===== config.mk =====
export PLATFORM = asap7
export DESIGN_NAME = risc8_uart
export DESIGN_NICKNAME = d
export VERILOG_FILES = /design/src/rtl/risc8_uart_pkg.sv /design/src/rtl/risc8_uart_rx.sv /design/src/rtl/risc8_uart.sv
export SDC_FILE = /design/constraint.sdc
export NUM_CORES = 1
export LEC_CHECK = 0
export BUFFER_PORTS_ARGS = -buffer_cell BUFx2_ASAP7_75t_R
export CAP_MARGIN = 40
export CORE_UTILIZATION = 41
export CORNER = BC
export DETAILED_ROUTE_END_ITERATION = 10
export PLACE_DENSITY_LB_ADDON = 0.15
export SKIP_CTS_REPAIR_TIMING = 1
export SLEW_MARGIN = 20
export SYNTH_ARGS = -nofsm -noshare
export SYNTH_HDL_FRONTEND = slang
export SYNTH_SLANG_ARGS = --single-unit

===== constraint.sdc =====
# times in ps, capacitances in fF
create_clock -name clk -period 450 [get_ports clk]
set_clock_uncertainty 20 [all_clocks]
set_input_delay 90 -clock clk [delete_from_list [all_inputs] [get_ports clk]]
set_output_delay 90 -clock clk [all_outputs]
set_load 2 [all_outputs]

===== src/rtl/risc8_uart_pkg.sv =====
// risc8 UART shared definitions: IO register map, UCSRA bit layout, RX FSM states.
// The SoC decode and firmware headers take their addresses from here so there is one source.
package risc8_uart_pkg;

    localparam logic [6:0] UART_ADDR_UDR   = 7'h2C;
    localparam logic [6:0] UART_ADDR_UCSRA = 7'h2B;
    localparam logic [6:0] UART_ADDR_UBRR  = 7'h29;

    localparam int UART_OVERSAMPLE = 16;

    localparam int UCSRA_RXC   = 7;
    localparam int UCSRA_TXC   = 6;
    localparam int UCSRA_UDRE  = 5;
    localparam int UCSRA_FE    = 4;
    localparam int UCSRA_DOR   = 3;
    localparam int UCSRA_RXCIE = 1;
    localparam int UCSRA_UDRIE = 0;

    typedef enum logic [1:0] {
        RX_IDLE,
        RX_START,
        RX_DATA,
        RX_STOP
    } rx_state_t;

    // Assemble the UCSRA read image; bit 2 is unimplemented and reads as zero.
    function automatic logic [7:0] pack_ucsra(input logic rxc, input logic txc,
                                              input logic udre, input logic fe,
                                              input logic dor, input logic rxcie,
                                              input logic udrie);
        return {rxc, txc, udre, fe, dor, 1'b0, rxcie, udrie};
    endfunction

endpackage


===== src/rtl/risc8_uart_rx.sv =====
// risc8 UART receiver: two-flop synchroniser on rx plus the oversampled 8N1 frame FSM.
// Emits a one-cycle done pulse with the assembled byte and the stop-bit framing status.
module risc8_uart_rx
    import risc8_uart_pkg::*;
#(
    parameter int OVERSAMPLE = UART_OVERSAMPLE
) (
    input  logic       clk,
    input  logic       reset,
    input  logic       tick,
    input  logic       rx,
    output logic [7:0] data,
    output logic       done,
    output logic       frame_err
);

    localparam int                 PHASE_W    = $clog2(OVERSAMPLE);
    localparam logic [PHASE_W-1:0] PHASE_LAST = PHASE_W'(OVERSAMPLE - 1);
    localparam logic [PHASE_W-1:0] PHASE_MID  = PHASE_W'(OVERSAMPLE / 2 - 1);
    localparam logic [PHASE_W-1:0] PHASE_ONE  = PHASE_W'(1);

    rx_state_t          state;
    logic               rx_s1;
    logic               rx_s2;
    logic               rx_prev;
    logic [PHASE_W-1:0] phase;
    logic [2:0]         bit_cnt;
    logic [7:0]         shift;

    // Synchronise rx, detect the start edge, then sample mid-bit on baud ticks.
    always_ff @(posedge clk) begin
        if (!reset) begin
            rx_s1     <= 1'b1;
            rx_s2     <= 1'b1;
            rx_prev   <= 1'b1;
            state     <= RX_IDLE;
            phase     <= '0;
            bit_cnt   <= '0;
            shift     <= '0;
            data      <= '0;
            done      <= 1'b0;
            frame_err <= 1'b0;
        end else begin
            rx_s1   <= rx;
            rx_s2   <= rx_s1;
            rx_prev <= rx_s2;
            done    <= 1'b0;
            case (state)
                RX_IDLE: begin
                    if (rx_prev && !rx_s2) begin
                        state <= RX_START;
                        phase <= '0;
                    end
                end
                RX_START: begin
                    if (tick) begin
                        if (phase == PHASE_MID) begin
                            phase   <= '0;
                            bit_cnt <= '0;
                            state   <= rx_s2 ? RX_IDLE : RX_DATA;
                        end else begin
                            phase <= phase + PHASE_ONE;
                        end
                    end
                end
                RX_DATA: begin
                    if (tick) begin
                        if (phase == PHASE_LAST) begin
                            phase   <= '0;
                            shift   <= {rx_s2, shift[7:1]};
                            bit_cnt <= bit_cnt + 3'd1;
                            if (bit_cnt == 3'd7) begin
                                state <= RX_STOP;
                            end
                        end else begin
                            phase <= phase + PHASE_ONE;
                        end
                    end
                end
                RX_STOP: begin
                    if (tick) begin
                        if (phase == PHASE_LAST) begin
                            phase     <= '0;
                            data      <= shift;
                            frame_err <= !rx_s2;
                            done      <= 1'b1;
                            state     <= RX_IDLE;
                        end else begin
                            phase <= phase + PHASE_ONE;
                        end
                    end
                end
                default: state <= RX_IDLE;
            endcase
        end
    end

endmodule


===== src/rtl/risc8_uart.sv =====
// risc8 UART peripheral: IO bus decode, UDR/UCSRA/UBRR registers, baud generator,
// TX holding register plus shifter, and the interrupt level. Receive lives in risc8_uart_rx.
module risc8_uart
    import risc8_uart_pkg::*;
#(
    parameter logic [6:0] ADDR_UDR   = UART_ADDR_UDR,
    parameter logic [6:0] ADDR_UCSRA = UART_ADDR_UCSRA,
    parameter logic [6:0] ADDR_UBRR  = UART_ADDR_UBRR,
    parameter int         OVERSAMPLE = UART_OVERSAMPLE
) (
    input  logic       clk,
    input  logic       reset,
    input  logic [6:0] io_addr,
    input  logic       io_wen,
    input  logic       io_ren,
    input  logic [7:0] io_wdata,
    output logic [7:0] io_rdata,
    output logic       io_hit,
    output logic       tx,
    input  logic       rx,
    output logic       irq
);

    localparam int                 PHASE_W    = $clog2(OVERSAMPLE);
    localparam logic [PHASE_W-1:0] PHASE_LAST = PHASE_W'(OVERSAMPLE - 1);
    localparam logic [PHASE_W-1:0] PHASE_ONE  = PHASE_W'(1);

    logic [7:0]         ubrr;
    logic [7:0]         baud_cnt;
    logic               tick;
    logic [7:0]         udr_rx;
    logic               rxc, txc, udre, fe, dor, rxcie, udrie;
    logic [7:0]         tx_hold;
    logic [7:0]         tx_shift;
    logic               tx_busy;
    logic [3:0]         tx_bit;
    logic [PHASE_W-1:0] tx_phase;
    logic [7:0]         rx_byte;
    logic               rx_done;
    logic               rx_ferr;

    logic sel_udr, sel_ucsra, sel_ubrr;
    logic wr_udr, wr_ucsra, wr_ubrr, rd_udr;

    assign sel_udr   = (io_addr == ADDR_UDR);
    assign sel_ucsra = (io_addr == ADDR_UCSRA);
    assign sel_ubrr  = (io_addr == ADDR_UBRR);
    assign wr_udr    = io_wen && sel_udr;
    assign wr_ucsra  = io_wen && sel_ucsra;
    assign wr_ubrr   = io_wen && sel_ubrr;
    assign rd_udr    = io_ren && sel_udr;

    assign tick = (baud_cnt == 8'd0);
    assign irq  = (rxc & rxcie) | (udre & udrie);

    // Baud divisor: count down from UBRR, tick on zero; a UBRR write restarts the period.
    always_ff @(posedge clk) begin
        if (!reset) begin
            ubrr     <= '0;
            baud_cnt <= '0;
        end else if (wr_ubrr) begin
            ubrr     <= io_wdata;
            baud_cnt <= io_wdata;
        end else if (tick) begin
            baud_cnt <= ubrr;
        end else begin
            baud_cnt <= baud_cnt - 8'd1;
        end
    end

    // Registered read port; samples register state before any same-cycle write lands.
    always_ff @(posedge clk) begin
        if (!reset) begin
            io_rdata <= '0;
            io_hit   <= 1'b0;
        end else begin
            io_hit <= io_ren && (sel_udr || sel_ucsra || sel_ubrr);
            if (io_ren && sel_udr) begin
                io_rdata <= udr_rx;
            end else if (io_ren && sel_ucsra) begin
                io_rdata <= pack_ucsra(rxc, txc, udre, fe, dor, rxcie, udrie);
            end else if (io_ren && sel_ubrr) begin
                io_rdata <= ubrr;
            end else begin
                io_rdata <= '0;
            end
        end
    end

    // Interrupt enable bits are the only plain read/write fields of UCSRA.
    always_ff @(posedge clk) begin
        if (!reset) begin
            rxcie <= 1'b0;
            udrie <= 1'b0;
        end else if (wr_ucsra) begin
            rxcie <= io_wdata[UCSRA_RXCIE];
            udrie <= io_wdata[UCSRA_UDRIE];
        end
    end

    // TX path: holding register feeds the shifter on a tick; a full holding register at
    // the end of the stop bit reloads immediately so consecutive frames have no idle gap.
    always_ff @(posedge clk) begin
        if (!reset) begin
            tx       <= 1'b1;
            tx_busy  <= 1'b0;
            tx_bit   <= '0;
            tx_phase <= '0;
            tx_shift <= '0;
            tx_hold  <= '0;
            udre     <= 1'b1;
            txc      <= 1'b0;
        end else begin
            if (wr_ucsra && io_wdata[UCSRA_TXC]) begin
                txc <= 1'b0;
            end
            if (wr_udr && udre) begin
                tx_hold <= io_wdata;
                udre    <= 1'b0;
            end
            if (tick) begin
                if (!tx_busy) begin
                    if (!udre) begin
                        tx_busy  <= 1'b1;
                        tx_shift <= tx_hold;
                        tx_bit   <= '0;
                        tx_phase <= '0;
                        tx       <= 1'b0;
                        udre     <= 1'b1;
                    end
                end else if (tx_phase == PHASE_LAST) begin
                    tx_phase <= '0;
                    if (tx_bit == 4'd9) begin
                        if (!udre) begin
                            tx_shift <= tx_hold;
                            tx_bit   <= '0;
                            tx       <= 1'b0;
                            udre     <= 1'b1;
                        end else begin
                            tx_busy <= 1'b0;
                            tx      <= 1'b1;
                            txc     <= 1'b1;
                        end
                    end else begin
                        tx_bit   <= tx_bit + 4'd1;
                        tx       <= tx_shift[0];
                        tx_shift <= {1'b1, tx_shift[7:1]};
                    end
                end else begin
                    tx_phase <= tx_phase + PHASE_ONE;
                end
            end
        end
    end

    // RX flags: a finished frame lands in UDR unless an unread byte is waiting (overrun);
    // a UDR read in the same cycle frees the slot so the new byte is kept.
    always_ff @(posedge clk) begin
        if (!reset) begin
            udr_rx <= '0;
            rxc    <= 1'b0;
            fe     <= 1'b0;
            dor    <= 1'b0;
        end else if (rx_done) begin
            fe <= rx_ferr;
            if (!rxc || rd_udr) begin
                udr_rx <= rx_byte;
                rxc    <= 1'b1;
                if (rd_udr) begin
                    dor <= 1'b0;
                end
            end else begin
                dor <= 1'b1;
            end
        end else if (rd_udr) begin
            rxc <= 1'b0;
            dor <= 1'b0;
        end
    end

    risc8_uart_rx #(
        .OVERSAMPLE(OVERSAMPLE)
    ) u_rx (
        .clk      (clk),
        .reset    (reset),
        .tick     (tick),
        .rx       (rx),
        .data     (rx_byte),
        .done     (rx_done),
        .frame_err(rx_ferr)
    );

endmodule


===== asap7_excerpts/config.mk =====
# Excerpt of asap7/config.mk
# A value set with ?= is a default, which the design's own settings replace.
export DONT_USE_CELLS          = *x1p*_ASAP7* *xp*_ASAP7*
export DONT_USE_CELLS          += SDF* ICG*
export PLACE_DENSITY ?= 0.60
export MIN_ROUTING_LAYER       ?= M2
export MIN_CLK_ROUTING_LAYER   ?= M4
export MAX_ROUTING_LAYER       ?= M7

===== asap7_excerpts/tech.lef =====
# Excerpt of asap7/lef/asap7_tech_1x_201209.lef
LAYER M2
  TYPE ROUTING ;
  DIRECTION HORIZONTAL ;
  WIDTH 0.018 ;
  PITCH 0.045 0.036 ;
END M2
LAYER M3
  TYPE ROUTING ;
  DIRECTION VERTICAL ;
  PITCH 0.036 ;
  WIDTH 0.018 ;
END M3
LAYER M4
  TYPE ROUTING ;
  DIRECTION HORIZONTAL ;
  PITCH 0.048 ;
  WIDTH 0.024 ;
END M4
LAYER M5
  TYPE ROUTING ;
  DIRECTION VERTICAL ;
  PITCH 0.048 ;
  WIDTH 0.024 ;
END M5
LAYER M6
  TYPE ROUTING ;
  DIRECTION HORIZONTAL ;
  PITCH 0.064 ;
  WIDTH 0.032 ;
END M6
LAYER M7
  TYPE ROUTING ;
  DIRECTION VERTICAL ;
  PITCH 0.064 ;
  WIDTH 0.032 ;
  TYPE ROUTING ;
  DIRECTION VERTICAL ;
END M7
# Excerpt of asap7/lef/asap7sc7p5t_28_R_1x_220121a.lef
SITE asap7sc7p5t
  CLASS CORE ;
  SIZE 0.054 BY 0.270 ;
END asap7sc7p5t

===== asap7_excerpts/setRC.tcl =====
# Excerpt of asap7/setRC.tcl
# kohm/um and fF/um, for estimates until the routed wires are extracted.
set_layer_rc -layer M2 -resistance 4.62311E-02 -capacitance 1.84542E-01
set_layer_rc -layer M3 -resistance 3.63251E-02 -capacitance 1.53955E-01
set_layer_rc -layer M4 -resistance 2.03083E-02 -capacitance 1.89434E-01
set_layer_rc -layer M5 -resistance 1.93005E-02 -capacitance 1.71593E-01
set_layer_rc -layer M6 -resistance 1.18619E-02 -capacitance 1.76146E-01
set_layer_rc -layer M7 -resistance 1.25311E-02 -capacitance 1.47030E-01
set_wire_rc -signal -resistance 3.23151E-02 -capacitance 1.73323E-01
set_wire_rc -clock -resistance 5.13971E-02 -capacitance 1.44549E-01

===== asap7_excerpts/cells.lib =====
/* An excerpt, not the whole library; the values are those that the flow read. It holds, for a
   selection of cell families, the type with the most total area after synthesis of the first run.
   Some cells of the worst setup path after layout of the first run are included. Delay tables are
   given for some arcs of that path. Where several tables fit an arc's edges, the slowest sets its
   delay; tables that set no delay on this path are left out. Units and nominal conditions, the same
   in each file, are given once. Other cells, attributes and tables are omitted. */
/* asap7/lib/NLDM/asap7sc7p5t_INVBUF_RVT_FF_nldm_220122.lib.gz */
library (asap7sc7p5t_INVBUF_RVT_FF_nldm_211120) {
  delay_model : table_lookup;
  capacitive_load_unit (1,ff);
  leakage_power_unit : "1pW";
  time_unit : "1ps";
  voltage_unit : "1V";
  input_threshold_pct_fall : 50;
  input_threshold_pct_rise : 50;
  nom_temperature : 0;
  nom_voltage : 0.77;
  output_threshold_pct_fall : 50;
  output_threshold_pct_rise : 50;
  slew_lower_threshold_pct_fall : 10;
  slew_lower_threshold_pct_rise : 10;
  slew_upper_threshold_pct_fall : 90;
  slew_upper_threshold_pct_rise : 90;
  operating_conditions (PVT_0P77V_0C) {
    process : 1;
    temperature : 0;
    voltage : 0.77;
  }
  lu_table_template (delay_template_7x7_x1) {
    variable_1 : input_net_transition;
    variable_2 : total_output_net_capacitance;
  }
  cell (BUFx2_ASAP7_75t_R) {
    area : 0.0729;
    pin (Y) {
      direction : output;
      function : "A";
      max_capacitance : 92.16;
      timing () {
        related_pin : "A";
        timing_sense : positive_unate;
        timing_type : combinational;
        cell_fall (delay_template_7x7_x1) {
          index_1 ("5, 10, 20, 40, 80, 160, 320");
          index_2 ("1.44, 2.88, 5.76, 11.52, 23.04, 46.08, 92.16");
          values ( \
            "13.3951, 15.6055, 19.421, 26.363, 39.8217, 66.6058, 120.096", \
            "15.033, 17.2451, 21.0313, 27.9712, 41.4448, 68.2199, 121.71", \
            "18.1586, 20.3794, 24.1683, 31.066, 44.5322, 71.325, 124.821", \
            "22.9131, 25.2633, 29.1814, 36.1697, 49.6531, 76.4239, 129.922", \
            "29.5341, 32.0679, 36.0939, 43.2757, 56.7233, 83.4518, 136.725", \
            "38.7051, 41.5085, 45.8997, 53.2235, 66.7106, 93.3994, 146.873", \
            "51.8613, 55.0698, 59.9474, 67.7138, 81.4166, 108.192, 161.789" \
          );
        }
      }
    }
    pin (A) {
      direction : input;
      capacitance : 0.577042;
    }
  }
}
/* asap7/lib/NLDM/asap7sc7p5t_OA_RVT_FF_nldm_211120.lib.gz */
library (asap7sc7p5t_OA_RVT_FF_nldm_211120) {
  lu_table_template (delay_template_7x7_x1) {
    variable_1 : input_net_transition;
    variable_2 : total_output_net_capacitance;
  }
  cell (OA211x2_ASAP7_75t_R) {
    area : 0.11664;
    leakage_power () {
      value : 109.87;
    }
    pin (Y) {
      direction : output;
      function : "(A1 * B * C) + (A2 * B * C)";
      max_capacitance : 92.16;
    }
    pin (A1) {
      direction : input;
      capacitance : 0.541166;
    }
    pin (A2) {
      direction : input;
      capacitance : 0.570419;
    }
    pin (B) {
      direction : input;
      capacitance : 0.437017;
    }
    pin (C) {
      direction : input;
      capacitance : 0.447261;
    }
  }
  cell (OAI22x1_ASAP7_75t_R) {
    area : 0.1458;
    pin (Y) {
      direction : output;
      function : "(!A1 * !A2) + (!B1 * !B2)";
      max_capacitance : 46.08;
      timing () {
        related_pin : "A1";
        timing_sense : negative_unate;
        timing_type : combinational;
        when : "(!A2 * B1 * !B2)";
        cell_fall (delay_template_7x7_x1) {
          index_1 ("5, 10, 20, 40, 80, 160, 320");
          index_2 ("0.72, 1.44, 2.88, 5.76, 11.52, 23.04, 46.08");
          values ( \
            "7.29042, 8.77998, 11.6962, 17.4649, 28.9556, 51.8718, 97.6971", \
            "8.78707, 10.2902, 13.203, 18.9546, 30.3749, 53.3849, 99.1341", \
            "11.0838, 12.966, 16.2513, 22.0243, 33.4222, 56.2896, 102.191", \
            "14.056, 16.469, 20.8123, 27.9176, 39.7376, 62.8202, 108.497", \
            "17.723, 20.8961, 26.506, 35.8125, 51.0506, 75.2726, 120.5", \
            "22.2372, 26.2624, 33.7422, 45.9198, 65.6143, 97.016, 146.374", \
            "27.7247, 33.0916, 42.5134, 58.3255, 84.2271, 125.491, 188.646" \
          );
        }
      }
    }
    pin (A1) {
      direction : input;
      capacitance : 1.19764;
    }
    pin (A2) {
      direction : input;
      capacitance : 1.33519;
    }
    pin (B1) {
      direction : input;
      capacitance : 1.10439;
    }
    pin (B2) {
      direction : input;
      capacitance : 1.24926;
    }
  }
}
/* asap7/lib/NLDM/asap7sc7p5t_SIMPLE_RVT_FF_nldm_211120.lib.gz */
library (asap7sc7p5t_SIMPLE_RVT_FF_nldm_250407) {
  cell (NAND2x1_ASAP7_75t_R) {
    area : 0.08748;
    cell_leakage_power : 73.0228;
    leakage_power () {
      value : 73.0228;
    }
    pin (Y) {
      direction : output;
      function : "(!A) + (!B)";
      max_capacitance : 46.08;
    }
    pin (A) {
      direction : input;
      capacitance : 1.07898;
    }
    pin (B) {
      direction : input;
      capacitance : 1.08055;
    }
  }
}
/* asap7/lib/NLDM/asap7sc7p5t_SEQ_RVT_FF_nldm_220123.lib */
library (asap7sc7p5t_SEQ_RVT_FF_nldm_220123) {
  lu_table_template (delay_template_7x7) {
    variable_1 : input_net_transition;
    variable_2 : total_output_net_capacitance;
  }
  cell (DFFHQNx1_ASAP7_75t_R) {
    area : 0.2916;
    leakage_power () {
      value : 150.698;
    }
    pin (QN) {
      direction : output;
      function : "IQN";
      max_capacitance : 46.08;
      timing () {
        related_pin : "CLK";
        timing_sense : non_unate;
        timing_type : rising_edge;
        cell_rise (delay_template_7x7) {
          index_1 ("5, 10, 20, 40, 80, 160, 320");
          index_2 ("0.72, 1.44, 2.88, 5.76, 11.52, 23.04, 46.08");
          values ( \
            "33.7549, 37.0862, 42.5329, 51.6495, 67.6078, 98.0141, 158.312", \
            "35.3278, 38.6193, 44.0722, 53.2093, 69.1807, 99.5755, 159.863", \
            "37.8917, 41.225, 46.6707, 55.7888, 71.7458, 102.15, 162.447", \
            "41.5975, 44.9369, 50.3807, 59.4977, 75.4545, 105.863, 166.15", \
            "46.4214, 49.7606, 55.2055, 64.3239, 80.2705, 110.691, 170.977", \
            "52.6827, 56.0193, 61.4665, 70.5944, 86.5556, 116.977, 177.287", \
            "60.1412, 63.481, 68.9239, 78.0464, 94.0076, 124.42, 184.711" \
          );
        }
      }
    }
    pin (CLK) {
      direction : input;
      capacitance : 0.52201;
    }
    pin (D) {
      direction : input;
      capacitance : 0.62135;
    }
    ff (IQN,IQNN) {
      clocked_on : "CLK";
      next_state : "!D";
    }
  }
}

Word-level counts from Yosys, hierarchy flattened
Index checks and enable logic that the tools add are counted.

storage, ports and cells
  flip-flop bits (word level) = 96
  bits of input ports = 20
  output and inout bits = 11
  word-level logic and storage cells = 155

cells by class
  $add $sub $neg = 5
  equal/unequal tests = 23
  multiplexer cells = 65
  bitwise operators = 3
  reductions and logical operators = 31

operator list
  operator                                           count
  2-to-1 mux 8 bit                                   9
  2-to-1 mux 4 bit                                   12
  2-to-1 mux 1 bit                                   28
  == test 7 x 6 -> 1 bit (second input constant)     3
  2-to-1 mux 2 bit                                   9
  != test 2 x 1 -> 1 bit (second input constant)     8
  AND reduction 3 bit                                5
  adder 4 x 1 -> 4 bit (second input constant)       3
  == test 4 bit (second input constant)              3
  2-to-1 mux 3 bit                                   4
  one-hot mux 4 bit (3 select lines)                 1
  logical AND 1 bit                                  10
  zero test 8 bit                                    1
  != test 2 bit (second input constant)              4
  one-hot mux 2 bit (4 select lines)                 1
  AND reduction 2 bit                                4
  AND reduction 8 bit                                1
  subtractor 8 x 1 -> 8 bit (second input constant)  1
  one-hot mux 3 bit (2 select lines)                 1
  AND reduction 5 bit                                1
  == test 2 bit (second input constant)              2
  == test 4 x 3 -> 1 bit (second input constant)     1
  nonzero test 2 bit                                 2
  adder 3 x 1 -> 3 bit (second input constant)       1
  other kinds (8)                                    12

Logic depth before layout (Yosys ltp)
Gate-level depths: netlist of the first run.

  depth in word-level cells = 9
  gate-level depth with buffers = 8
  gate-level depth less buffers = 5

By module
A second synthesis of the first run with hierarchy kept.

unflattened totals
  cell total of the unflattened synthesis = 511
  area, all modules = 65.041 um2

modules (own cells, without submodules)
  module         instances  cells an instance  area each (um2)  seq. area each (um2)
  risc8_uart     1          363                45.810           19.246
  risc8_uart_rx  1          148                19.231           8.748

Worst setup path before layout of the first run
No wires, ideal clock.

  kind = input port to flip-flop
  start = input io_addr[3]
  end = register io_rdata[3]
  setup time = 15.1 ps
  data arrival time = 228.0 ps
  data required time = 414.9 ps
  setup slack = 187.0 ps
  stages on the path = 7
  buffers on the path = 2
  cell sequence = INVx1 -> OR4x1 -> BUFx2 -> OR4x1 -> BUFx3 -> OAI22x1 -> OA21x2

between the ends
  longest elaborated chain between the ends = 5
  elaborated cells between the ends (all ways) = 9
  those cells by class = eq/ne (3); mux (3); reduce/logical (3)

RTL lines
  element                 RTL line          RTL
  start: declaration      risc8_uart.sv:13  input logic [6:0] io_addr,
  == test 7 x 6 -> 1 bit  risc8_uart.sv:47  assign sel_ubrr = (io_addr == ADDR_UBRR);
  logical AND 1 bit       risc8_uart.sv:82  end else if (io_ren && sel_ubrr) begin
  2-to-1 mux 8 bit        risc8_uart.sv:82
  2-to-1 mux 8 bit        risc8_uart.sv:80  end else if (io_ren && sel_ucsra) begin
  2-to-1 mux 8 bit (*)    risc8_uart.sv:78  if (io_ren && sel_udr) begin
  end signal: assignment  risc8_uart.sv:79  io_rdata <= udr_rx;
  end signal: assignment  risc8_uart.sv:81  io_rdata <= pack_ucsra(rxc, txc, udre, fe, dor, rxcie, udrie);
  end signal: assignment  risc8_uart.sv:83  io_rdata <= ubrr;
  end: declaration        risc8_uart.sv:17  output logic [7:0] io_rdata,

Every way passes the cells marked *; elsewhere a longest branch is shown, timed or not.
A chain may end at the register's enable or synchronous reset.

Worst setup path after layout of the first run
  start = register udre
  end = output irq

between the ends
  longest elaborated chain between the ends = 2

RTL lines
  element                   RTL line           RTL
  start: declaration        risc8_uart.sv:32   logic rxc, txc, udre, fe, dor, rxcie, udrie;
  start signal: assignment  risc8_uart.sv:111  udre <= 1'b1;
  start signal: assignment  risc8_uart.sv:119  udre <= 1'b0;
  start signal: assignment  risc8_uart.sv:129  udre <= 1'b1;
  AND 1 bit                 risc8_uart.sv:54   assign irq = (rxc & rxcie) | (udre & udrie);
  bitwise OR 1 bit          risc8_uart.sv:54
  end: declaration          risc8_uart.sv:21   output logic irq

Every way passes these cells.

Cells and area after synthesis of the first run, for the excerpt's cell types
cells by type
  library cell                   count  total area (um2)
  DFFHQNx1                       96     27.994
  OA211x2                        60     6.998
  NAND2x1                        53     4.636
  BUFx2                          23     1.677
  OAI22x1                        8      1.166
  types not in the excerpt (32)  276    25.267
  all cells                      516    67.739

Worst setup path after layout of the first run, arc by arc
Extracted parasitics: loads include the wires, and delays are computed at the effective capacitance, not at the whole load.

launch
  kind = flip-flop to output port
  clock arrival at the launching flip-flop = 49.1 ps

arcs
  library cell  arc        transitions   wire delay to the input (ps)  input slew (ps)  output load (fF)  cell delay (ps)
  DFFHQNx1      CLK to QN  rise to rise  0.0                           22.9             15.24             81.3
  OAI22x1       A1 to Y    rise to fall  1.1                           100.2            1.15              20.9
  BUFx2         A to Y     fall to fall  0.2                           26.3             2.14              20.6

at the end point
  data arrival time = 173.4 ps
  data required time = 340.0 ps
  setup slack = 166.6 ps

==> reports/metrics.cfg, run 1 <==
[global_route]
grt_pass1_vias=4123
grt_max_degree=52
grt_first_pass_wirelength_um=2000
track_usage=0.0686
overflow=0

[clock_network]
cts_root_buffer=BUFx4
clock-sinks=96
cts_tree=built
path_clk_slew_ps=23
ctsLongestPathBuffers=2
cts_buffers=9
clock_latency_ps=51
htree_levels=3

[placed_design]
io_buffers=30
placed_area_um2=69.6
preCtsSetupSlack_ps=143
place_hpwl_um=861
place_congestion=0.539
dp.cells=607

[power]
power_frac_comb=0.265
switchingPower_mw=0.280
p_leak_nw=45.0
report.power.total_mw=0.877
p_int_mw=0.596
pwr-share-seq=0.445
ir_worst_vdd_mv=2.88
clkPwrFrac=0.291
power.density_nw_per_um2=12100
switching_share=0.320

[timing]
max_freq_mhz=3530
setup_slack_ps=167
slew_headroom=0.577
worst_slew_pin_slew_ps=135
period_needed_ps=283
whs_ps=11.2
fin_tns_setup_ps=0
rsz0062_at_grt=no
hold_viol_final=0
drv_slew=0
post-route-period-util=0.630
setup_viol=0

[die]
pin_count=31
start_util=0.417
die_x_um=14.9
core-area_um2=162
die-area_um2=221
die_h_um=14.9
rows=47

[job]
cap_viol_max_count=0

[synth]
syn_inst=516
syn_area_um2=67.7
synthTopCellsByArea=DFFHQNx1 (41%), OA211x2 (10%), NAND2x1 (6.8%)
yosys.area.top_type=DFFHQNx1
ys_seq_area_frac=0.413
avgSynthCellArea_um2=0.131
ys_types=37
synth_compound_area_frac=0.262
ys_ff_latch=96
synth_comb_area_leader=compound AO/OA/AOI/OAI gates
yosys_warnings=1
synth_top_area_share=0.413
yosys.area_share.adder=0
synth_xor_area_frac=0.00710
synth-simple-area-share=0.221
syn_nets=536

[setup_path]
slowest_delay_ps=81
cp_slowest_cell=DFFHQNx1
worst-setup-path-type=register to output port
worstPathMaxFanout=17
crit_chain=OAI22x1, BUFx2
worstPathArrival_ps=173
worstSetupEndpointType=output port
critPathRequiredTime_ps=340
critPathLaunchType=register

[layout]
n_antenna_cell=0
layout.cells.non_filler=623
postLayoutCellArea_um2=72.5
fin_util=0.446
syn_to_final_growth_pct=6.97
drive_gt1_frac=0.329
finalNetCount=544

[detailed_routing]
wl_per_cell_um=1.97
drc_errors=0
vias=4474
dr.first_iter.drc_count=115
antenna_left=0
drt-pass1-iter-count=4
drt-vias-per-instance=7.18
drt-total-wl_um=1230

[hold_path]
hold_path_class=register to register

[run_status]
status=finished, final reports clean

[power by group through the flow]
stage                     registers (mW)  clock network, mW  logic [mW]
final                              0.390              0.255       0.232
after global routing               0.392              0.266       0.243
after CTS                          0.389              0.257       0.232
after detailed placement           0.403                  0       0.232
after global placement             0.403                  0       0.231
after floorplan                    0.394                  0       0.221
[critical path, delay by kind of cell, from the launching register on]
family	cells	cell delay (ps)
buffers and inverters	1	21
AO/OA/AOI/OAI	1	21
flip-flops	1	81
[area by class of cell]
| cell class | count | area (µm²) |
|---|---|---|
| repair buffers | 31 | 2.27 |
| inverters | 77 | 3.37 |
| clock buffers | 12 | 2.03 |
| well taps | 94 | 2.74 |
| clock inverters | 4 | 0.846 |
| multi-input cells | 309 | 33.2 |
| flip-flops and latches | 96 | 28.0 |
| fillers | 815 | 89.9 |
[cell usage after synthesis (all sizes together)]
master	n
AND5	6
BUF	34
INV	77
AND4	16
OA211	60
AO33	1
OA22	3
OAI22	8
NAND2	54
OAI21	4
OR2	7
DFFHQN	96
AO221	2
NOR2	18
OR3	12
OA21	34
OR4	10
AND3	13
NOR3	2
AOI21	7
AO22	1
OR5	3
AOI211	11
NAND3	1
XOR2	1
AND2	12
XNOR2	2
AO32	2
AO21	19
[kinds of logic after synthesis]
| group | count (synthesis) |
|---|---|
| and+or+nand+nor | 154 |
| xor gates and xnor gates | 3 |
| DFF | 96 |
| AOI/OAI and AO/OA | 152 |
| buffers and inverters | 111 |
[final timing paths]
| check | from | endpoint | slack (ps) | cells past startpoint |
|---|---|---|---|---|
| setup / recovery | udre | irq | 167 | 2 |
| hold reg to reg | u_rx.rx_s1 | u_rx.rx_s2 | 11 | 1 |
| setup reg to reg | baud_cnt[0] | u_rx.shift[1] | 194 | 5 |
| hold / removal | u_rx.rx_s1 | u_rx.rx_s2 | 11 | 1 |
[flip-flops by register name (all words and copies together) (netlist names), 2 cells and up]
| register | cells |
|---|---|
| baud_cnt | 8 |
| tx_bit | 4 |
| u_rx.shift | 8 |
| udr_rx | 8 |
| u_rx.phase | 4 |
| u_rx.data | 8 |
| ubrr | 8 |
| tx_hold | 8 |
| u_rx.state | 2 |
| tx_phase | 4 |
| u_rx.bit_cnt | 3 |
| tx_shift | 8 |
| io_rdata | 8 |
[placed cells by master (no fill, tap or decap), types with 6 or more instances in the layout]
cell type,count
AND4x1,14
OAI22x1,8
BUFx2,30
AOI21x1,7
NOR2x1,17
OR3x1,12
DFFHQNx1,96
AOI211x1,11
OA211x2,60
OA21x2,34
AND2x2,12
BUFx4,9
OR2x2,6
INVx1,77
NAND2x1,53
AND3x1,13
OR4x1,10
AO21x1,19
[metal layers]
metal	wire length [µm]	track usage
M3	586	0.131
M6	0	0
M5	24	0.0211
M7	0	0
M4	69	0.0173
M2	544	0.165
Note: power is estimated with default switching activity, not from simulation.
==> inputs of run 2 (changes only) <==
ABC_AREA = 1   (was default)
clock period = 255 ps   (was 450 ps; I/O delays follow)
==> reports/metrics.cfg, run 2 <==
[run_status]
status=finished, final reports clean  ; unchanged

[layout]
fin_util=0.469  ; was 0.446
postLayoutCellArea_um2=87.1  ; was 72.5 µm²
n_antenna_cell=0  ; unchanged
final_common_cell=INVx1  ; was DFFHQNx1
syn_to_final_growth_pct=10.9  ; was 6.97%
final_cell_mix=INVx1 (108), DFFHQNx1 (96), NAND2x1 (92)  ; was DFFHQNx1 (96), INVx1 (77), OA211x2 (60)
finalNetCount=718  ; was 544
fillers=993  ; was 815
seq_area_um2=28.0  ; unchanged
multi_input_area_um2=43.5  ; was 33.2 µm²
drive_gt1_frac=0.181  ; was 0.329

[timing]
worst_slew_pin_slew_ps=74.7  ; was 135 ps
whs_ps=3.84  ; was 11.2 ps
max_freq_mhz=4080
setup_viol=0  ; unchanged
rsz0062_at_grt=no  ; unchanged
hold_viol_final=0  ; unchanged
slew_headroom=0.766  ; was 0.577
fin_tns_setup_ps=0  ; unchanged
setup_slack_ps=9.67  ; was 167 ps
period_needed_ps=245
post-route-period-util=0.962
drv_slew=0  ; unchanged

[placed_design]
io_buffers=30  ; unchanged
place_congestion=0.544  ; was 0.539
preCtsSetupSlack_ps=20.3  ; was 143 ps
place_hpwl_um=1020  ; was 861 µm
placed_area_um2=83.8  ; was 69.6 µm²

[synth]
synth_top_area_share=0.356  ; was 0.413
yosys.area.top_type=DFFHQNx1  ; unchanged
synth_ff_type=DFFHQNx1  ; unchanged
ys_ff_latch=96  ; unchanged
synth_comb_area_leader=simple AND/OR/NAND/NOR gates  ; was compound AO/OA/AOI/OAI gates
yosys_warnings=1  ; unchanged
synth-simple-area-share=0.288  ; was 0.221
avgSynthCellArea_um2=0.120  ; was 0.131 µm²
synth_xor_area_frac=0.0143  ; was 0.00710
syn_area_um2=78.6  ; was 67.7 µm²
syn_nets=674  ; was 536
synthTopCellsByArea=DFFHQNx1 (36%), AOI21x1 (12%), NAND2x1 (10%)  ; was DFFHQNx1 (41%), OA211x2 (10%), NAND2x1 (6.8%)
yosys.area_share.adder=0  ; unchanged
synthArstFlopShare=0  ; unchanged
syn_inst=654  ; was 516
yosysMostFrequentCell=INVx1  ; was DFFHQNx1
ys_seq_area_frac=0.356  ; was 0.413
ys_top_cells_by_count=INVx1 (109), DFFHQNx1 (96), NAND2x1 (92), AOI21x1 (83), NOR2x1 (71)  ; was DFFHQNx1 (96), INVx1 (77), OA211x2 (60), NAND2x1 (53), OA21x2 (34)
synth_compound_area_frac=0.251  ; was 0.262
ys_types=23  ; was 37

[die]
die_h_um=15.8  ; was 14.9 µm
start_util=0.423  ; was 0.417
pin_count=31  ; unchanged
rows=50  ; was 47
die-area_um2=251  ; was 221 µm²
core-area_um2=186  ; was 162 µm²
die_x_um=15.8  ; was 14.9 µm

[detailed_routing]
m4_length_um=52  ; was 69 µm
wl_m2_um=593  ; was 544 µm
drt-pass1-iter-count=3  ; was 4
drt-total-wl_um=1330  ; was 1230 µm
wl_m3_um=660  ; was 586 µm
antenna_left=0  ; unchanged
vias=4985  ; was 4474
drc_errors=0  ; unchanged
dr.first_iter.drc_count=99  ; was 115
wl_per_cell_um=1.66  ; was 1.97 µm
drt-vias-per-instance=6.21  ; was 7.18

[setup_path]
crit_family=flip-flops  ; unchanged
worstSetupEndpointType=output port  ; unchanged
worst-setup-path-type=register to output port  ; unchanged
cp_slowest_cell=DFFHQNx1  ; unchanged
slowest_delay_ps=57  ; was 81 ps
worstPathArrival_ps=174  ; was 173 ps
crit_chain=BUFx3, OAI22x1, BUFx2  ; was OAI22x1, BUFx2
cp_num_buf_inv=2  ; was 1
critPathLaunchType=register  ; unchanged
worstPathMaxFanout=11  ; was 17
critPathRequiredTime_ps=184  ; was 340 ps

[clock_network]
ctsLongestPathBuffers=2  ; unchanged
cts_tree=built  ; unchanged
clock_latency_ps=51  ; about the same
cts_buffers=9  ; unchanged
path_clk_slew_ps=24  ; was 23 ps
htree_levels=3  ; unchanged
clock-sinks=96  ; unchanged
cts_root_buffer=BUFx4  ; unchanged

[global_route]
track_usage=0.0690  ; was 0.0686
grt_pass1_vias=4850  ; was 4123
grt_first_pass_wirelength_um=2220  ; was 2000 µm
overflow=0  ; unchanged
grt_max_degree=33  ; was 52

[hold_path]
hold_path_class=primary input to register  ; was register to register

[power]
power.density_nw_per_um2=16900  ; was 12100 nW/µm²
ir_worst_vdd_mv=5.03  ; was 2.88 mV
p_leak_nw=53.7  ; was 45.0 nW

[job]
cap_viol_max_count=0  ; unchanged

==> run 2: cell types whose count changed after synthesis, moves of 6 or more <==
| cell | before | now |
|---|---|---|
| AND4x1 | 14 | 3 |
| AOI211x1 | 11 | 0 |
| AOI21x1 | 7 | 83 |
| BUFx6f | 6 | 0 |
| INVx1 | 77 | 109 |
| NAND2x1 | 53 | 92 |
| NAND3x1 | 0 | 21 |
| NOR2x1 | 17 | 71 |
| OA211x2 | 60 | 0 |
| OA21x2 | 34 | 13 |
| OAI21x1 | 4 | 56 |
| OAI22x1 | 8 | 1 |
| OR3x1 | 12 | 0 |
==> run 2: stage by stage <==
| step | cells | total power, mW |
|---|---|---|
| final | 803 | 1.47 |
| after global routing | 803 | 1.51 |
| after CTS | 793 | 1.47 |
| after detailed placement | 777 | 1.05 |
| after global placement | 777 | 1.05 |
| after floorplan | 654 | 0.996 |
==> run 2: layout make-up <==
| type | count | area share |
|---|---|---|
| Clock inverter | 5 | 0.00937 |
| Multi-Input combinational cell | 417 | 0.499 |
| Sequential cell | 96 | 0.321 |
| Clock buffer | 11 | 0.0206 |
| Timing Repair Buffer | 63 | 0.0599 |
| Tap cell | 100 | 0.0335 |
| Inverter | 111 | 0.0562 |
==> run 2: metal layers <==
layer  share of wire  track usage
M4             0.039       0.0149
M6                 0            0
M5             0.021       0.0216
M7                 0            0
M2              0.44        0.161
M3              0.49        0.138
==> run 2: path summary, 6_finish.rpt <==
check | endpoint | depth (start not counted) | startpoint | slack (ps)
max | irq | 3 | udre | 10
min | tx_hold[3] | 4 | io_wdata[3] | 4
max reg2reg | tx_shift[3] | 7 | baud_cnt[0] | 14
min reg2reg | u_rx.rx_s2 | 1 | u_rx.rx_s1 | 11
==> run 2: worst reg2reg max path: stages (launching register included) <==
cell	delay, ps
DFFHQNx1	50
NAND2x2	20
NOR2x2	19
NAND3x1	35
NOR2x1	13
BUFx3	30
AO21x1	33
AOI21x1	9
==> run 2: cells by family (layout without fill, tap and decap cells) <==
kind of cell              after synthesis  count (layout)
buffers and inverters                 141             190
DFF                                    96              96
and+or+nand+nor                       234             234
AOI/OAI and AO/OA                     176             176
xor gates and xnor gates                7               7
==> run 2: power by group <==
part           switching [mW]  internal (mW)
logic                   0.276          0.141
clock network           0.230          0.209
registers              0.0181          0.595
==> inputs of run 3 (changes only) <==
CORE_ASPECT_RATIO = 1.25   (was default)
==> reports/metrics.cfg, run 3 (synthesized netlist as in run 2, its figures left out) <==
[timing]
period_needed_ps=228  ; was 245 ps
rsz0062_at_grt=no  ; unchanged
max_freq_mhz=4380  ; was 4080 MHz
slew_headroom=0.646  ; was 0.766
fin_tns_setup_ps=0  ; unchanged
setup_viol=0  ; unchanged
post-route-period-util=0.896  ; was 0.962
drv_slew=0  ; unchanged
hold_viol_final=0  ; unchanged
worst_slew_pin_slew_ps=113  ; was 74.7 ps

[clock_network]
cts_tree=built  ; unchanged
ctsLongestPathBuffers=2  ; unchanged
cts_root_buffer=BUFx4  ; unchanged
htree_levels=3  ; unchanged
clock-sinks=96  ; unchanged
path_clk_slew_ps=23  ; was 24 ps
cts_buffers=9  ; unchanged
clock_latency_ps=50  ; was 51 ps

[detailed_routing]
drc_errors=0  ; unchanged
drt-total-wl_um=1330  ; about the same
m4_length_um=46  ; was 52 µm
drt-pass1-iter-count=4  ; was 3
antenna_left=0  ; unchanged
wl_m3_um=704  ; was 660 µm
vias=4937  ; was 4985
wl_per_cell_um=1.63  ; was 1.66 µm
wl_m2_um=553  ; was 593 µm
drt-vias-per-instance=6.06  ; was 6.21
dr.first_iter.drc_count=78  ; was 99

[layout]
syn_to_final_growth_pct=11.1  ; was 10.9%
multi_input_area_um2=43.5  ; unchanged
fillers=971  ; was 993
drive_gt1_frac=0.178  ; was 0.181
final_cell_mix=INVx1 (108), DFFHQNx1 (96), NAND2x1 (92)  ; unchanged
postLayoutCellArea_um2=87.3  ; was 87.1 µm²
finalNetCount=716  ; was 718
final_common_cell=INVx1  ; unchanged
n_antenna_cell=0  ; unchanged
seq_area_um2=28.0  ; unchanged

[setup_path]
worst-setup-path-type=register to output port  ; unchanged
worstReg2RegStart=baud_cnt[0]  ; unchanged
r2r_setup_slack_ps=28  ; was 14 ps
worstPathArrival_ps=158  ; was 174 ps
worstPathMaxFanout=15  ; was 11
endpoint=irq  ; unchanged
critPathRequiredTime_ps=184  ; about the same
critPathLaunchType=register  ; unchanged
rr_worst_depth=7  ; unchanged
worstSetupEndpointType=output port  ; unchanged
crit_path_start=udre  ; unchanged
r2r_end=tx  ; was tx_shift[3]

[die]
start_util=0.415  ; was 0.423
rows=57  ; was 50
die_x_um=14.4  ; was 15.8 µm
pin_count=31  ; unchanged
die-area_um2=251  ; about the same
core-area_um2=189  ; was 186 µm²
die_h_um=17.5  ; was 15.8 µm

[power]
ir_worst_vdd_mv=4.96  ; was 5.03 mV
power.density_nw_per_um2=16800  ; was 16900 nW/µm²
p_leak_nw=53.3  ; was 53.7 nW

[global_route]
overflow=0  ; unchanged
track_usage=0.0688  ; was 0.0690
grt_pass1_vias=4803  ; was 4850
grt_max_degree=33  ; unchanged
grt_first_pass_wirelength_um=2250  ; was 2220 µm

[job]
cap_viol_max_count=0  ; unchanged

[placed_design]
placed_area_um2=84.0  ; was 83.8 µm²
place_congestion=0.524  ; was 0.544
io_buffers=30  ; unchanged
place_hpwl_um=1030  ; was 1020 µm

[run_status]
status=finished, final reports clean  ; unchanged

[hold_path]
hold_path_class=primary input to register  ; unchanged

==> run 3: cell count changes in the layout (fill, tap and decap cells not counted) <==
cell and change:
INVx6 -1, CKINVDCx5p33 +1, INVx8 -1, BUFx12 +1, INVx5 -1, INVx3 +1
CKINVDCx6p67 -1, BUFx6f -1
==> run 3: area by class of cell <==
| type | instances | share of cell area |
|---|---|---|
| Multi-Input combinational cell | 417 | 0.498 |
| Inverter | 111 | 0.0561 |
| Tap cell | 114 | 0.0381 |
| Sequential cell | 96 | 0.321 |
| Timing Repair Buffer | 61 | 0.0573 |
| Clock buffer | 13 | 0.0241 |
| Clock inverter | 3 | 0.00568 |
==> run 3: layer usage <==
| layer | up-vias | GRT usage | part of all wire |
|---|---|---|---|
| M7 | - | 0 | 0 |
| M6 | 0 | 0 | 0 |
| M5 | 0 | 0.0196 | 0.021 |
| M4 | 24 | 0.0145 | 0.035 |
| M3 | 100 | 0.147 | 0.53 |
| M2 | 2671 | 0.152 | 0.42 |
| M1 | 2142 | - | - |
==> run 3: worst min-delay path by stage <==
stage                startpoint    endpoint  depth (start not counted)
floorplan            u_rx.rx_s1  u_rx.rx_s2                          1
global placement     u_rx.rx_s1  u_rx.rx_s2                          1
detailed placement   u_rx.rx_s1  u_rx.rx_s2                          1
CTS                          rx  u_rx.rx_s1                          2
global route                 rx  u_rx.rx_s1                          3
finish              io_wdata[3]  tx_hold[3]                          4
==> run 3: through the flow <==
step / hold slack, ps / setup slack [ps] / total power, mW / util / cells
after floorplan: 10.4 / 31.9 / 0.996 / - / 654
after global placement: 11.9 / 23.5 / 1.05 / 0.444 / 790
after detailed placement: 11.8 / 22.6 / 1.05 / 0.444 / 790
after CTS: -8.76 / 26.5 / 1.48 / 0.457 / 806
after global routing: 1.61 / 18.7 / 1.51 / 0.461 / 815
final: 4.81 / 26.5 / 1.47 / 0.461 / 815
==> run 3: power breakdown <==
part	switching (mW)	internal [mW]	leakage [nW]
Sequential	0.0182	0.595	15.6
Clock	0.210	0.229	2.09
Combinational	0.274	0.140	35.6
==> run 3: worst max-delay path: stages, from the launching register on <==
cell and delay (ps):
DFFHQNx1 40, BUFx3 30, OAI22x1 15, BUFx2 18
